`src/rtl/dram_pkg.sv`:
```
// Shared encodings for the DRAM command responder.
// Contains the command and error codes, the FSM state type and a small max helper.
package dram_pkg;

    localparam logic [1:0] CMD_ACT = 2'b00;
    localparam logic [1:0] CMD_COL = 2'b01;
    localparam logic [1:0] CMD_REF = 2'b10;
    localparam logic [1:0] CMD_PRE = 2'b11;

    localparam logic [1:0] ERR_NONE       = 2'b00;
    localparam logic [1:0] ERR_ACT_OPEN   = 2'b01;
    localparam logic [1:0] ERR_COL_CLOSED = 2'b10;
    localparam logic [1:0] ERR_REF_OPEN   = 2'b11;

    typedef enum logic [1:0] {
        ST_IDLE    = 2'd0,
        ST_EXEC    = 2'd1,
        ST_ACK     = 2'd2,
        ST_RELEASE = 2'd3
    } state_t;

    function automatic int maxOf(input int a, input int b);
        return (a > b) ? a : b;
    endfunction

endpackage

```
`src/rtl/dram_refresh_timer.sv`:
```
// Refresh interval timer: counts up after each restart, saturates at the
// last count and raises refresh_flag until the next REF completes.
module dram_refresh_timer
    import dram_pkg::*;
#(
    parameter int REF_INTERVAL = 1024
) (
    input  logic clk,
    input  logic rst_b,
    input  logic restart,
    output logic refresh_flag
);

    localparam int CNT_W = $clog2(REF_INTERVAL);
    localparam logic [CNT_W-1:0] LAST = CNT_W'(REF_INTERVAL - 1);

    logic [CNT_W-1:0] r_count;
    logic             r_flag;

    // A restart always wins over expiry, even on the cycle the count saturates.
    always_ff @(posedge clk or negedge rst_b) begin
        if (!rst_b) begin
            r_count <= '0;
            r_flag  <= 1'b0;
        end else if (restart) begin
            r_count <= '0;
            r_flag  <= 1'b0;
        end else if (r_count != LAST) begin
            r_count <= r_count + 1'b1;
            r_flag  <= (r_count == LAST - 1'b1);
        end else begin
            r_flag  <= 1'b1;
        end
    end

    assign refresh_flag = r_flag;

endmodule

```
`src/rtl/dram_cmd_responder.sv`:
```
// Target side of the controller command handshake: times each command,
// tracks bank open state, flags protocol errors and owns the refresh timer.
module dram_cmd_responder
    import dram_pkg::*;
#(
    parameter int NUMBER_OF_BANKS = 8,
    parameter int NUMBER_OF_ROWS  = 128,
    parameter int T_RCD           = 3,
    parameter int T_CL            = 2,
    parameter int T_RP            = 3,
    parameter int T_RFC           = 8,
    parameter int REF_INTERVAL    = 1024
) (
    input  logic                               clk,
    input  logic                               rst_b,
    input  logic                               cmd_req,
    input  logic [1:0]                         cmd,
    input  logic [$clog2(NUMBER_OF_BANKS)-1:0] bank_id,
    input  logic [$clog2(NUMBER_OF_ROWS)-1:0]  row_id,
    output logic                               cmd_ack,
    output logic                               refresh_flag,
    output logic                               busy,
    output logic [NUMBER_OF_BANKS-1:0]         bank_open,
    output logic                               err,
    output logic [1:0]                         err_code
);

    localparam int BANK_W = $clog2(NUMBER_OF_BANKS);
    localparam int ROW_W  = $clog2(NUMBER_OF_ROWS);
    localparam int LAT_W  = $clog2(maxOf(maxOf(T_RCD, T_CL), maxOf(T_RP, T_RFC))) + 1;

    state_t                                r_state;
    state_t                                w_nextState;
    logic [1:0]                            r_latCmd;
    logic [BANK_W-1:0]                     r_latBank;
    logic [ROW_W-1:0]                      r_latRow;
    logic [LAT_W-1:0]                      r_latCnt;
    logic                                  r_firstExec;
    logic [NUMBER_OF_BANKS-1:0]            r_bankOpen;
    logic [NUMBER_OF_BANKS-1:0][ROW_W-1:0] r_openRow;
    logic                                  r_cmdAck;
    logic                                  r_busy;
    logic                                  r_err;
    logic [1:0]                            r_errCode;
    logic                                  w_accept;
    logic                                  w_refDone;
    logic [LAT_W-1:0]                      w_loadLat;
    logic [1:0]                            w_violCode;
    logic                                  w_unused;

    assign w_accept  = (r_state == ST_IDLE) && cmd_req;
    assign w_refDone = (r_state == ST_ACK) && (r_latCmd == CMD_REF);
    // The open-row table has no reader inside this block.
    assign w_unused  = ^r_openRow;

    always_comb begin
        w_loadLat = LAT_W'(T_RCD - 1);
        case (cmd)
            CMD_COL: w_loadLat = LAT_W'(T_CL - 1);
            CMD_REF: w_loadLat = LAT_W'(T_RFC - 1);
            CMD_PRE: w_loadLat = LAT_W'(T_RP - 1);
            default: ;
        endcase
    end

    // Bank state cannot change between acceptance and the first EXEC cycle,
    // so checking the latched command one cycle late sees the same state.
    always_comb begin
        w_violCode = ERR_NONE;
        case (r_latCmd)
            CMD_ACT: if (r_bankOpen[r_latBank])  w_violCode = ERR_ACT_OPEN;
            CMD_COL: if (!r_bankOpen[r_latBank]) w_violCode = ERR_COL_CLOSED;
            CMD_REF: if (|r_bankOpen)            w_violCode = ERR_REF_OPEN;
            default: ;
        endcase
    end

    always_comb begin
        w_nextState = r_state;
        case (r_state)
            ST_IDLE:    if (cmd_req)          w_nextState = ST_EXEC;
            ST_EXEC:    if (r_latCnt == '0)   w_nextState = ST_ACK;
            ST_ACK:                           w_nextState = ST_RELEASE;
            ST_RELEASE: if (!cmd_req)         w_nextState = ST_IDLE;
            default:                          w_nextState = ST_IDLE;
        endcase
    end

    always_ff @(posedge clk or negedge rst_b) begin
        if (!rst_b) r_state <= ST_IDLE;
        else        r_state <= w_nextState;
    end

    always_ff @(posedge clk or negedge rst_b) begin
        if (!rst_b) begin
            r_latCmd    <= CMD_ACT;
            r_latBank   <= '0;
            r_latRow    <= '0;
            r_latCnt    <= '0;
            r_firstExec <= 1'b0;
            r_bankOpen  <= '0;
            r_openRow   <= '0;
            r_cmdAck    <= 1'b0;
            r_busy      <= 1'b0;
            r_err       <= 1'b0;
            r_errCode   <= ERR_NONE;
        end else begin
            r_cmdAck    <= (w_nextState == ST_ACK);
            r_busy      <= (w_nextState != ST_IDLE);
            r_err       <= 1'b0;
            r_firstExec <= 1'b0;
            if (w_accept) begin
                r_latCmd    <= cmd;
                r_latBank   <= bank_id;
                r_latRow    <= row_id;
                r_latCnt    <= w_loadLat;
                r_firstExec <= 1'b1;
            end else if ((r_state == ST_EXEC) && (r_latCnt != '0)) begin
                r_latCnt <= r_latCnt - 1'b1;
            end
            if (r_firstExec && (w_violCode != ERR_NONE)) begin
                r_err     <= 1'b1;
                r_errCode <= w_violCode;
            end
            // Bank state changes take effect on the edge that leaves ACK.
            if (r_state == ST_ACK) begin
                case (r_latCmd)
                    CMD_ACT: begin
                        r_bankOpen[r_latBank] <= 1'b1;
                        r_openRow[r_latBank]  <= r_latRow;
                    end
                    CMD_PRE: r_bankOpen[r_latBank] <= 1'b0;
                    CMD_REF: r_bankOpen            <= '0;
                    default: ;
                endcase
            end
        end
    end

    dram_refresh_timer #(
        .REF_INTERVAL (REF_INTERVAL)
    ) u_refreshTimer (
        .clk          (clk),
        .rst_b        (rst_b),
        .restart      (w_refDone),
        .refresh_flag (refresh_flag)
    );

    assign cmd_ack   = r_cmdAck;
    assign busy      = r_busy;
    assign bank_open = r_bankOpen;
    assign err       = r_err;
    assign err_code  = r_errCode;

endmodule

```
`config.mk`:
```
export PLATFORM = ihp-sg13g2
export DESIGN_NAME = dram_cmd_responder
export DESIGN_NICKNAME = d
export VERILOG_FILES = /design/src/rtl/dram_pkg.sv /design/src/rtl/dram_refresh_timer.sv /design/src/rtl/dram_cmd_responder.sv
export SDC_FILE = /design/constraint.sdc
export NUM_CORES = 1
export LEC_CHECK = 0
export ABC_AREA = 1
export BUFFER_PORTS_ARGS = -buffer_cell sg13g2_buf_2
export CAP_MARGIN = 40
export CORE_MARGIN = 20
export CORE_UTILIZATION = 56
export CTS_CLUSTER_SIZE = 7
export DETAILED_ROUTE_END_ITERATION = 12
export GPL_ROUTABILITY_DRIVEN = 0
export PLACE_DENSITY_LB_ADDON = 0.2
export SLEW_MARGIN = 20
export SYNTH_ARGS = -nofsm -noshare
export SYNTH_HDL_FRONTEND = slang
export SYNTH_SLANG_ARGS = --single-unit
```
`constraint.sdc`:
```
create_clock -name clk -period 1.2 [get_ports clk]
set_input_delay 0.12 -clock clk [delete_from_list [all_inputs] [get_ports clk]]
set_output_delay 0.12 -clock clk [all_outputs]
set_load 0.03 [all_outputs]
```
# [Word-level counts from Yosys, hierarchy flattened]
# Cells that the tools add are included.
[word_totals] regBits=36 input_bits=15 word_cells=68
[classes] eq_ne=11 reduce_logical=16 n_bitwise=3 n_lt_le_gt_ge=2 addsub=2 muxes=22
[op_table] op="one-hot mux 8 bit (3 select lines)" n=1
[op_table] op="two-way mux 10 bit" n=2
[op_table] op="== test 2 bit, second input constant" n=6
[op_table] op="adder 10 x 1 -> 10 bit, second input constant" n=1
[op_table] op="== test 10 bit, second input constant" n=1
[op_table] op="two-way mux 2 bit" n=5
[op_table] op="inequality test 10 bit, second input constant" n=1
[op_table] op="bitwise AND 8 bit" n=1
[op_table] op="two-way mux 4 bit" n=2
[op_table] op="inverter 8 bit" n=1
[op_table] op="OR 8 bit" n=1
[op_table] op="one-hot mux 2 bit (4 select lines)" n=1
[op_table] op="nonzero test 2 bit" n=4
[op_table] op="OR reduction 8 bit" n=1
[op_table] op="two-way mux 1 bit" n=7
[op_table] op="== test 2 x 1 -> 1 bit, second input constant" n=3
[op_table] op="one-hot mux 2 bit (3 select lines)" n=1
[op_table] op="one-hot mux 3 bit (2 select lines)" n=1
[op_table] op="logical AND 1 bit" n=5
[op_table] op="zero test 2 bit" n=2
[op_table] op="zero test 4 bit" n=1
[op_table] op="< comparator 3 x 4 -> 1 bit, second input constant" n=1
[op_table] op="nonzero test 4 bit" n=1
[op_table] op="subtractor 4 x 1 -> 4 bit, second input constant" n=1
[op_table] op="other kinds (5)" n=5

# [Depth between registers and ports, before layout]
# Gate-level depths: netlist of the first run.
[logic_depth] depth_word=7 depth_mapped=11 mapped_depth_nobuf=11

# [By module]
# Synthesis of the first run repeated with hierarchy kept, for this count alone.
[unflattened] cells_unflattened=216 hier_area_um2=3284.1
[modules_own_cells] mod="dram_cmd_responder" cells_per_inst=153 area_each_um2=2326.1 n_inst=1
[modules_own_cells] mod="dram_refresh_timer" cells_per_inst=63 area_each_um2=958.0 n_inst=1

# [Least setup slack after synthesis of the first run]
# Ideal clock, no wire load.
[synth_timing] path_kind="register -> register" start="reg r_latBank[0]" end="reg r_errCode[0], in the netlist err_code[0]" path_stages_with_launch=12 period_less_slack_ns=1.020 path_buffers=0 t_arrival_ns=0.902 path_slack_ns=0.180 t_required_ns=1.082 cell_sequence="dfrbpq_1 > inv_8 > nor2b_2 > nand2_2 > nand2_2 > nor2_2 > nand2_2 > nand2_2 > nand3_1 > nand2_2 > nand2_1 > nand2_1"
[synth_via] elab_chain_len=6 word_cells_on_any_way=7
[synth_lines] element="start: declaration" line_no="dram_cmd_responder.sv:35" rtl="logic [BANK_W-1:0] r_latBank;"
[synth_lines] element="start signal: assignment" line_no="dram_cmd_responder.sv:114" rtl="r_latBank <= bank_id;"
[synth_lines] element="binary-select mux 1 bit (select 3 bit) (*)" line_no="dram_cmd_responder.sv:71, dram_cmd_responder.sv:72"
[synth_lines] element="two-way mux 1 bit (implied by the code) (*)" line_no="dram_cmd_responder.sv:71, dram_cmd_responder.sv:72"
[synth_lines] element="two-way mux 1 bit or two-way mux 2 bit (tied branches)" line_no="dram_cmd_responder.sv:71, dram_cmd_responder.sv:72"
[synth_lines] element="one-hot mux 2 bit (3 select lines) (*)" line_no="dram_cmd_responder.sv:70" rtl="case (r_latCmd)"
[synth_lines] element="nonzero test 2 bit" line_no="dram_cmd_responder.sv:121" rtl="if (r_firstExec && (w_violCode != ERR_NONE)) begin"
[synth_lines] element="logical AND 1 bit" line_no="dram_cmd_responder.sv:121"
[synth_lines] element="end signal: assignment" line_no="dram_cmd_responder.sv:123" rtl="r_errCode <= w_violCode;"
[synth_lines] element="end: declaration" line_no="dram_cmd_responder.sv:44" rtl="logic [1:0] r_errCode;"
# Every way passes the cells marked *; elsewhere a longest branch is shown, timed or not. The select of a mux whose other input is x is not followed.
# A chain may end at the register's enable or synchronous reset.

# [Worst setup path after layout of the first run]
[layout_timing] start="reg u_refreshTimer.r_count[0]" end="reg u_refreshTimer.r_count[5]"
[layout_via] elab_chain_len=3 word_cells_on_any_way=5
[layout_lines] element="start: declaration" line_no="dram_refresh_timer.sv:17" rtl="logic [CNT_W-1:0] r_count;"
[layout_lines] element="start signal: assignment" line_no="dram_refresh_timer.sv:29" rtl="r_count <= r_count + 1'b1;"
[layout_lines] element="adder 10 x 1 -> 10 bit" line_no="dram_refresh_timer.sv:29"
[layout_lines] element="two-way mux 10 bit" line_no="dram_refresh_timer.sv:28" rtl="end else if (r_count != LAST) begin"
[layout_lines] element="two-way mux 10 bit" line_no="dram_refresh_timer.sv:25" rtl="end else if (restart) begin"
# Parallel ways exist; a longest one is shown, timed or not. The select of a mux whose other input is x is not followed.

==> results of run 1 <==
-- flip-flops by register name (all words and copies together), names as in the netlist, 2 cells and up --
name / flops
r_latCnt: 4
r_latCmd: 2
r_latBank: 3
u_refreshTimer.r_count: 10
err_code: 2
bank_open: 8
r_state: 2
-- synth_stat cells --
library cell / instances
a21o_1: 1
a21oi_1: 27
a221oi_1: 1
a22oi_1: 1
and2_2: 1
and3_1: 1
buf_1: 2
buf_8: 1
dfrbpq_1: 36
inv_1: 27
inv_2: 3
inv_8: 1
nand2_1: 27
nand2_2: 8
nand2b_1: 4
nand3_1: 14
nand4_1: 2
nor2_1: 24
nor2_2: 5
nor2b_1: 2
nor2b_2: 2
nor3_1: 3
nor3_2: 2
nor4_1: 3
o21ai_1: 12
xnor2_1: 2
xor2_1: 1
-- cells in the final DEF, fill, tap and decap left out, types with 5 or more instances in the layout --
cell,synthesis,layout
nor2_1,24,24
buf_4,0,9
inv_1,27,31
o21ai_1,12,12
buf_2,0,21
nand2_2,8,8
nor2_2,5,5
nand3_1,14,14
a21oi_1,27,27
dfrbpq_1,36,33
nand2_1,27,27
buf_1,2,12
-- worst max path at each step --
stage | start | end | slack, ns
after global routing | u_refreshTimer.r_count[0] | u_refreshTimer.r_count[5] | 0.05
after detailed placement | r_latBank[0] | err_code[0] | 0.12
final | u_refreshTimer.r_count[0] | u_refreshTimer.r_count[5] | 0.11
after floorplan | r_latBank[0] | err_code[0] | 0.18
after CTS | r_latBank[0] | err_code[0] | 0.09
after global placement | r_latBank[0] | err_code[0] | 0.13
-- what timing repair did --
| action | CTS | global route |
|---|---|---|
| endpoints found under the setup margin | 0 | 2 |
| resized for setup | 0 | 3 |
| hold buffers | 0 | 0 |
-- through the flow --
step	instances	setup WS, ns	hold slack [ns]	total power [W]	instance area [µm²]
after global placement	243	0.128	0.278	0.00377	3520
after detailed placement	243	0.117	0.281	0.00380	3520
after global routing	256	0.0462	0.0502	0.00464	3680
after floorplan	213	0.180	0.217	0.00345	3280
after CTS	256	0.0934	0.0628	0.00438	3670
final	256	0.114	0.0746	0.00436	3680
-- metal layers --
layer	GRT usage [%]	routed length, µm
Metal2	14.1	2700
Metal3	8.54	2190
Metal4	0	111
Metal5	0	0
-- power by group through the flow --
stage          Clock, W  Sequential, W  Combinational, W
2_1_floorplan         0        0.00261          0.000835
3_3_place_gp          0        0.00252           0.00125
4_1_cts        0.000591        0.00251           0.00128
6_report       0.000569        0.00252           0.00127
3_5_place_dp          0        0.00253           0.00127
5_1_grt        0.000640        0.00256           0.00144
-- critical path: cells and delay by family (launching register included) --
| family | cells | cell delay, ns |
|---|---|---|
| AND/OR/NAND/NOR | 5 | 0.60 |
| flip-flops | 1 | 0.23 |
| AO/OA/AOI/OAI | 1 | 0.09 |
| buffers and inverters | 1 | 0.06 |
-- cell type report --
class,count,area [µm²],area share [%]
sequential,36,1770,48.1
multi-input combinational,143,1290,35.1
timing repair buffer,33,278,7.55
inverter,31,187,5.08
clock buffer,9,131,3.55
clock inverter,4,21.8,0.592
-- cell families after synthesis --
logic type | synth area share (%)
simple gates | 26.1
compound gates | 11.9
buf+inv | 6.86
xor+xnor | 1.33
flops | 53.8
==> key figures, run 1 <==
Worst setup path
  – Worst Setup End Kind: register
  – Crit-path most repeated cell: nand3_1
  – WP data arrival: 1.18 ns
  – Crit path max-delay cell type: dfrbpq_1
  – Critical-path cell list: nand3_1, inv_2, and2_2, nand2_2, nor2b_2, nand3_1, a22oi_1
  – Startpoint Class: register
  – Reg2Reg Capture Point: u_refreshTimer.r_count[5]
  – Reg2Reg Depth: 7
  – Max stage delay on crit path: 0.23 ns
  – CP required: 1.29 ns
  – Crit path kind: register to register
  – R2R Setup Slk: 0.11 ns
  – Peak fanout along the critical path: 4
  – Reg-to-Reg Start: u_refreshTimer.r_count[0]

Power
  – Sequential power share: 57.8%
  – Cell-internal power: 0.00303 W
  – Switching power: 0.00132 W
  – Clock power frac: 13.1%
  – Logic gate share of total power: 29.1%
  – Worst VDD drop: 0.0119 V
  – Sw Ratio: 30.3%
  – Power per cell area: 1180 mW/mm²
  – Lkg Pwr: 131 nW

Floorplanning
  – Die W: 117 µm
  – Starting density of the core: 59.8%
  – Die Area: 0.0136 mm²
  – Tap Count: 0
  – Core Area: 0.00548 mm²
  – # IOs: 29
  – Die Y: 117 µm
  – # rows: 19

Layout
  – Nets: 269
  – Fillers: 277
  – ANT cells: 0
  – Share of cells above drive strength 1: 21.5%
  – Layout Utilization: 67.1%
  – Layout area overhead: 12.1%

Drt
  – DRT iter0 DRCs: 80
  – Total number of vias: 1467
  – Post-DRT Antenna Nets: 0
  – Vias per cell: 5.73
  – Avg WL per Cell: 19.5 µm
  – DRT Pass-1 Iters: 4
  – Final WL: 5000 µm
  – DRC Markers: 0

Timing
  – Final hold vios: 0
  – RSZ-0062 raised after global routing: no
  – Final setup vio count: 0
  – Worst Tran Pin Value: 0.238 ns
  – Period utilization: 90.5%
  – Max-fanout violation count: 0
  – Worst slew margin: 90.5%
  – Count of final max-slew check failures: 0
  – Clk_skew: 0.00668 ns
  – Setup tns final: 0 ns
  – Fmax: 0.921 GHz
  – Tmin final: 1.09 ns

Clocking
  – Post-CTS setup buffers: 0
  – Inserted Clock Buffers: 9
  – Clk sink count: 36
  – Root Driver: buf_4
  – Worst-skew pair later-pin latency: 0.22 ns
  – Clock tree buffer depth: 2
  – H-tree lvl count: 3
  – Clock slew at reported path FFs: 0.04 ns
  – CTS tree: built

Placement
  – Final HPWL DP: 3820 µm
  – Port bufs: 21

Yosys
  – Syn Area/Cell: 15.4 µm²
  – Mapped Area: 0.00328 mm²
  – Mapped Nets: 228
  – Post-synth cell types: 27
  – Cell count after synthesis: 213
  – Post-synthesis sequential area ratio: 53.8%
  – Seq cells post-synth: 36
  – Yosys top cell by area: dfrbpq_1
  – Synth area leaders: dfrbpq_1, a21oi_1, nand2_1, nor2_1, inv_1
  – Warnings from Yosys: 1
  – Post-synth top area share: 53.8%

Hold path
  – Worst hold stages: 3
  – Worst hold start: bank_id[0]
  – Worst hold endpoint: r_latBank[0]
  – Worst min-delay path category: input pin to register

Outcome
  – Status: finished clean

GRT
  – Grt ovf: 0
  – Global Route Usage Sum: 5.48%
  – First-pass GRT wire length: 8370 µm
  – Largest net degree at the start of global routing: 9
  – Number of global-route vias before repair: 1479
  – Antenna violations before repair: 0

Run
  – Total of max-cap violations: 0
(Power assumes the default switching activity.)
==> inputs of run 2 (changes only) <==
==> constraint.sdc (replaced) <==
create_clock -name clk -period 1.2 [get_ports clk]
set_input_delay 0.24 -clock clk [delete_from_list [all_inputs] [get_ports clk]]
set_output_delay 0.24 -clock clk [all_outputs]
set_load 0.03 [all_outputs]
==> run 2 against run 1 <==
  * Sequential share of layout area fell by 0.31 points
  * Critical path depth is the same
  * Worst hold slack improved by 0.12 ns
  * Count of clock-buffer cells in the layout unchanged
  * Die area did not move
  * Clock skew down 0.0012 ns
  * Critical endpoint unchanged
  * Largest power group unchanged
  * Highest routed layer unchanged
==> key figures, run 2 (synthesis results as in run 1) <==
Clocking
  – CTS tree: built
  – H-tree lvl count: 3 (unchanged)
  – Inserted Clock Buffers: 9 (unchanged)
  – Clk sink count: 36 (unchanged)
  – Clock tree buffer depth: 2 (unchanged)
  – Worst-skew pair later-pin latency: 0.22 ns (about the same)
  – Root Driver: buf_4
  – Clock slew at reported path FFs: 0.04 ns (about the same)
  – Hold buffers post-CTS: 0 (unchanged)

Timing
  – Period utilization: 88.3% (-2.2 points)
  – Final setup vio count: 0 (unchanged)
  – RSZ-0062 raised after global routing: no
  – Worst slew margin: 91.3% (+0.80 points)
  – Count of final max-slew check failures: 0 (unchanged)
  – Worst Tran Pin Value: 0.218 ns (-0.0201 ns)
  – Setup tns final: 0 ns (unchanged)
  – Final hold vios: 0 (unchanged)
  – Setup WS post-layout: 0.140 ns (+0.0267 ns)
  – Tmin final: 1.06 ns (-0.0266 ns)
  – Fmax: 0.944 GHz (+2.5%)
  – Max-fanout violation count: 0 (unchanged)
  – Clk_skew: 0.00548 ns (-0.00120 ns)

Layout
  – Most common cell after layout, fill and taps aside: dfrbpq_1
  – ANT cells: 0 (unchanged)
  – Largest register FFs: 10 (unchanged)
  – Layout area overhead: 12.8%
  – Share of cells above drive strength 1: 21.6% (+0.14 points)
  – Final instance area: 0.00370 mm² (+0.64%)
  – Nets: 272 (+1.1%)
  – Most frequent cells in the layout: dfrbpq_1, inv_1, nand2_1, a21oi_1, nor2_1
  – Most flops, register: u_refreshTimer.r_count

Drt
  – WL Metal2: 2750 µm (+2.1%)
  – DR WL Metal3: 2140 µm (-2.3%)
  – DRT iter0 DRCs: 58 (-28%)
  – Final WL: 5090 µm (+1.7%)
  – Metal4 wire length: 190 µm (+71%)
  – Total number of vias: 1475 (+0.55%)
  – Vias per cell: 5.69 (-0.62%)
  – Avg WL per Cell: 19.6 µm (+0.52%)
  – DRC Markers: 0 (unchanged)
  – Post-DRT Antenna Nets: 0 (unchanged)
  – DRT Pass-1 Iters: 4 (unchanged)

Hold path
  – Worst hold endpoint: r_latBank[2]
  – Worst hold start: bank_id[2]
  – Worst min-delay path category: input pin to register
  – Worst hold stages: 3 (unchanged)

Floorplanning
  – Die W: 117 µm (unchanged)
  – Core Area: 0.00548 mm² (unchanged)
  – # IOs: 29 (unchanged)
  – Starting density of the core: 59.8% (unchanged)
  – Tap Count: 0 (unchanged)
  – Die Area: 0.0136 mm² (unchanged)
  – # rows: 19 (unchanged)
  – Die Y: 117 µm (unchanged)

Placement
  – Placed inst area: 0.00354 mm² (+0.46%)
  – Final HPWL DP: 3880 µm (+1.6%)
  – Port bufs: 21 (unchanged)
  – Pre-CTS setup slack: 0.0972 ns (-0.0194 ns)

GRT
  – Grt ovf: 0 (unchanged)
  – Gr busiest metal: Metal2
  – Largest net degree at the start of global routing: 9 (unchanged)
  – Global Route Usage Sum: 5.60% (+0.11 points)
  – Antenna violations before repair: 0 (unchanged)
  – Grt Metal4 use: 0% (unchanged)
  – GRT Metal3 Usage: 8.20% (-0.34 points)
  – Number of global-route vias before repair: 1523 (+3.0%)
  – First-pass GRT wire length: 8640 µm (+3.3%)
  – Metal2 Use GR: 15.1% (+0.97 points)

Outcome
  – Status: finished clean

Worst setup path
  – Peak fanout along the critical path: 4 (unchanged)
  – Reg2Reg Depth: 7 (unchanged)
  – WP data arrival: 1.15 ns (-0.03 ns)
  – Crit path kind: register to register
  – Reg2Reg Capture Point: u_refreshTimer.r_count[5]
  – Reg-to-Reg Start: u_refreshTimer.r_count[0]
  – R2R Setup Slk: 0.14 ns (+0.03 ns)
  – CP required: 1.29 ns (about the same)
  – Worst Setup End Kind: register
  – Worst setup startpoint: u_refreshTimer.r_count[0]
  – Startpoint Class: register

Run
  – Total of max-cap violations: 0 (unchanged)

Power
  – Worst VDD drop: 0.00854 V (-28%)
  – Power per cell area: 1180 mW/mm² (-0.16%)
  – Lkg Pwr: 132 nW (+0.61%)
run 2: where the power goes:
part / switching [W] / total (W) / internal (W)
Sequential: 0.000259 / 0.00253 / 0.00227
Clock: 0.000273 / 0.000558 / 0.000284
Combinational: 0.000800 / 0.00129 / 0.000491
Total: 0.00133 / 0.00438 / 0.00305
run 2: worst max-delay path by stage:
stage                                 to  depth (start not counted)
2_1_floorplan                err_code[0]                         11
3_3_place_gp                 err_code[1]                         11
3_5_place_dp                 err_code[0]                         10
4_1_cts                      err_code[0]                         11
5_1_grt                      err_code[1]                         10
6_report       u_refreshTimer.r_count[5]                          7
run 2: area by class of cell:
class | count | area (µm²)
sequential | 36 | 1770
clock inverter | 4 | 21.8
clock buffer | 9 | 131
timing repair buffer | 36 | 301
multi-input combinational | 143 | 1290
inverter | 31 | 187
fill | 276 | 1780
run 2: per-layer routing:
metal,part of all wire [%],vias to the layer above
Metal5,0,-
Metal4,3.7,0
Metal3,42,33
Metal2,54,628
Metal1,-,814
run 2: timing repair:
item                       4_1_cts  5_1_grt
gates resized for setup          0        3
setup buffers                    0        1
setup endpoints to repair        0        3
run 2: critical path, cell delays in order (launching register included):
cell and delay, ns:
dfrbpq_1 0.22, nand3_1 0.17, inv_2 0.06, and2_2 0.12, nand2_2 0.07, nor2b_2 0.09, nand3_1 0.11, a22oi_1 0.09
run 2: metrics by stage:
step / cells / utilization, % / hold slack [ns] / power, W
2_1_floorplan: 213 / - / 0.268 / 0.00345
3_3_place_gp: 245 / 64.5 / 0.277 / 0.00377
3_5_place_dp: 245 / 64.5 / 0.279 / 0.00381
4_1_cts: 258 / 67.3 / 0.188 / 0.00438
5_1_grt: 259 / 67.5 / 0.186 / 0.00466
6_report: 259 / 67.5 / 0.199 / 0.00438
==> inputs of run 3 (changes only) <==
--- a/config.mk
+++ b/config.mk
@@ -8,8 +8,11 @@
 export ABC_AREA = 1
 export BUFFER_PORTS_ARGS = -buffer_cell sg13g2_buf_2
 export CAP_MARGIN = 40
+export CELL_PAD_IN_SITES_DETAIL_PLACEMENT = 1
+export CELL_PAD_IN_SITES_GLOBAL_PLACEMENT = 2
+export CORE_ASPECT_RATIO = 1.75
 export CORE_MARGIN = 20
-export CORE_UTILIZATION = 56
+export CORE_UTILIZATION = 37
 export CTS_CLUSTER_SIZE = 7
 export DETAILED_ROUTE_END_ITERATION = 12
 export GPL_ROUTABILITY_DRIVEN = 0
==> run 3 against run 2 <==
  * Sequential cell count unchanged
  * Global-route usage is 0.67 points lower
  * Largest cell class unchanged
  * Clock skew hardly changed
  * Count of clock-buffer cells in the layout is the same
  * Core utilization shrank 24 points
  * Fmax decreased by 4.9%
  * Combinational power hardly changed
==> key figures, run 3 (synthesis results as in run 1) <==
Power
  – Worst VDD drop: 0.00489 V (-43%)
  – Cell-internal power: 0.00305 W (about the same)
  – Sequential power share: 57.5% (-0.3 points)
  – Tot Pwr: 0.00439 W (+0.30%)
  – Logic gate share of total power: 29.8% (+0.3 points)
  – Power per cell area: 1180 mW/mm² (+0.10%)
  – Clock power frac: 12.7% (about the same)
  – Lkg Pwr: 288 nW (+120%)
  – Sw Ratio: 30.6% (+0.14 points)
  – Switching power: 0.00134 W (+0.76%)

Clocking
  – Clock slew at reported path FFs: 0.04 ns (about the same)
  – H-tree lvl count: 3 (unchanged)
  – Clock tree buffer depth: 2 (unchanged)
  – Worst-skew pair later-pin latency: 0.22 ns (about the same)
  – Root Driver: buf_4
  – CTS tree: built
  – Clk sink count: 36 (unchanged)
  – Hold buffers post-CTS: 0 (unchanged)
  – Inserted Clock Buffers: 9 (unchanged)

Drt
  – DRT Pass-1 Iters: 4 (unchanged)
  – Total number of vias: 1455 (-1.4%)
  – Final WL: 5910 µm (+16%)
  – Vias per cell: 5.60 (-1.7%)
  – DRT iter0 DRCs: 48 (-17%)
  – Post-DRT Antenna Nets: 0 (unchanged)
  – Avg WL per Cell: 22.7 µm (+16%)
  – DRC Markers: 0 (unchanged)

Worst setup path
  – Max stage delay on crit path: 0.22 ns (about the same)
  – Worst Setup End Kind: register
  – WP data arrival: 1.21 ns (+0.06 ns)
  – Startpoint Class: register
  – Crit path kind: register to register
  – Critical-path cell list: nand3_1, inv_2, and2_2, nand2_2, nor2b_2, nand3_1, a22oi_1
  – Crit-path most repeated cell: nand3_1
  – Peak fanout along the critical path: 4 (unchanged)
  – R2R Setup Slk: 0.09 ns (-0.06 ns)
  – CP required: 1.30 ns (about the same)
  – Crit path max-delay cell type: dfrbpq_1

Layout
  – Layout area overhead: 13.1%
  – Most frequent cells in the layout: dfrbpq_1, inv_1, nand2_1, a21oi_1, nor2_1
  – ANT cells: 0 (unchanged)
  – Share of cells above drive strength 1: 21.5% (-0.083 points)
  – Most common cell after layout, fill and taps aside: dfrbpq_1
  – Non-filler cells, final: 260 (+0.39%)
  – Most flops, register: u_refreshTimer.r_count
  – Largest register FFs: 10 (unchanged)
  – Fillers: 643 (+130%)
  – Nets: 273 (+0.37%)

GRT
  – Global Route Usage Sum: 4.92% (-0.67 points)
  – Grt ovf: 0 (unchanged)
  – Largest net degree at the start of global routing: 9 (unchanged)
  – Number of global-route vias before repair: 1529 (+0.39%)
  – Antenna violations before repair: 0 (unchanged)
  – First-pass GRT wire length: 9550 µm (+10%)

Timing
  – Tmin final: 1.11 ns (+0.0552 ns)
  – Count of final max-slew check failures: 0 (unchanged)
  – Worst Tran Pin Value: 0.253 ns (+0.0348 ns)
  – Worst slew margin: 89.9% (-1.4 points)
  – Period utilization: 92.9% (+4.6 points)
  – Max-fanout violation count: 0 (unchanged)
  – Final hold vios: 0 (unchanged)
  – Final setup vio count: 0 (unchanged)
  – Fmax: 0.897 GHz (-4.9%)
  – Clk_skew: 0.00510 ns (-0.000376 ns)

Floorplanning
  – Starting density of the core: 38.4% (-21 points)
  – Die Y: 165 µm (+41%)
  – # IOs: 29 (unchanged)
  – # rows: 32 (+13)
  – Tap Count: 0 (unchanged)
  – Core Area: 0.00853 mm² (+56%)
  – Die W: 111 µm (-4.6%)
  – Die Area: 0.0183 mm² (+35%)

Run
  – Total of max-cap violations: 0 (unchanged)

Placement
  – Port bufs: 21 (unchanged)
  – Final HPWL DP: 4730 µm (+22%)
  – Placed cells: 245 (unchanged)

Outcome
  – Status: finished clean

Hold path
  – Worst min-delay path category: input pin to register
-- run 3: per-layer routing --
layer   track usage (%)  routed length [µm]
Metal5                0                   0
Metal4                0                  42
Metal3             6.35                2140
Metal2             14.5                3720
-- run 3: cell type report --
class                      instances  area [µm²]  share of cell area, %
clock buffer                       9         131                   3.52
timing repair buffer              37         308                   8.32
multi-input combinational        143        1290                   34.8
inverter                          31         187                   5.04
sequential                        36        1770                   47.7
clock inverter                     4        21.8                  0.587
-- run 3: worst paths after layout --
kind	startpoint	end	cells past startpoint
setup reg to reg	u_refreshTimer.r_count[1]	u_refreshTimer.r_count[5]	7
max in group asynchronous	rst_b	u_refreshTimer.r_count[0]	2
hold reg to reg	err_code[1]	err_code[1]	2
hold / removal	bank_id[0]	r_latBank[0]	3
setup / recovery	u_refreshTimer.r_count[1]	u_refreshTimer.r_count[5]	7
min in group asynchronous	rst_b	r_latCnt[1]	1
-- run 3: what timing repair did --
action	CTS	global route
resized for setup	0	3
setup endpoints to repair	0	3
setup buffers	0	2
-- run 3: stage by stage --
| step | hold WS [ns] | area (µm²) | setup slack, ns | util [%] | setup TNS [ns] |
|---|---|---|---|---|---|
| floorplan | 0.268 | 3280 | 0.180 | - | 0 |
| global placement | 0.279 | 3540 | 0.0725 | 41.4 | 0 |
| detailed placement | 0.280 | 3540 | 0.0548 | 41.4 | 0 |
| CTS | 0.175 | 3690 | 0.0360 | 43.2 | 0 |
| global route | 0.170 | 3710 | -0.00500 | 43.5 | -0.00635 |
| finish | 0.194 | 3710 | 0.0852 | 43.5 | 0 |
-- run 3: critical path, delay by kind of cell (launching register included) --
family / cells / cell delay [ns]
buffers and inverters: 1 / 0.06
DFF: 1 / 0.22
AOI/OAI and AO/OA: 1 / 0.09
and+or+nand+nor: 5 / 0.62
-- run 3: power groups by stage --
stage	logic, W	clock network, W	registers [W]
3_5_place_dp	0.00132	0	0.00254
2_1_floorplan	0.000835	0	0.00261
4_1_cts	0.00133	0.000582	0.00252
6_report	0.00131	0.000557	0.00253
5_1_grt	0.00149	0.000621	0.00258
3_3_place_gp	0.00130	0	0.00254
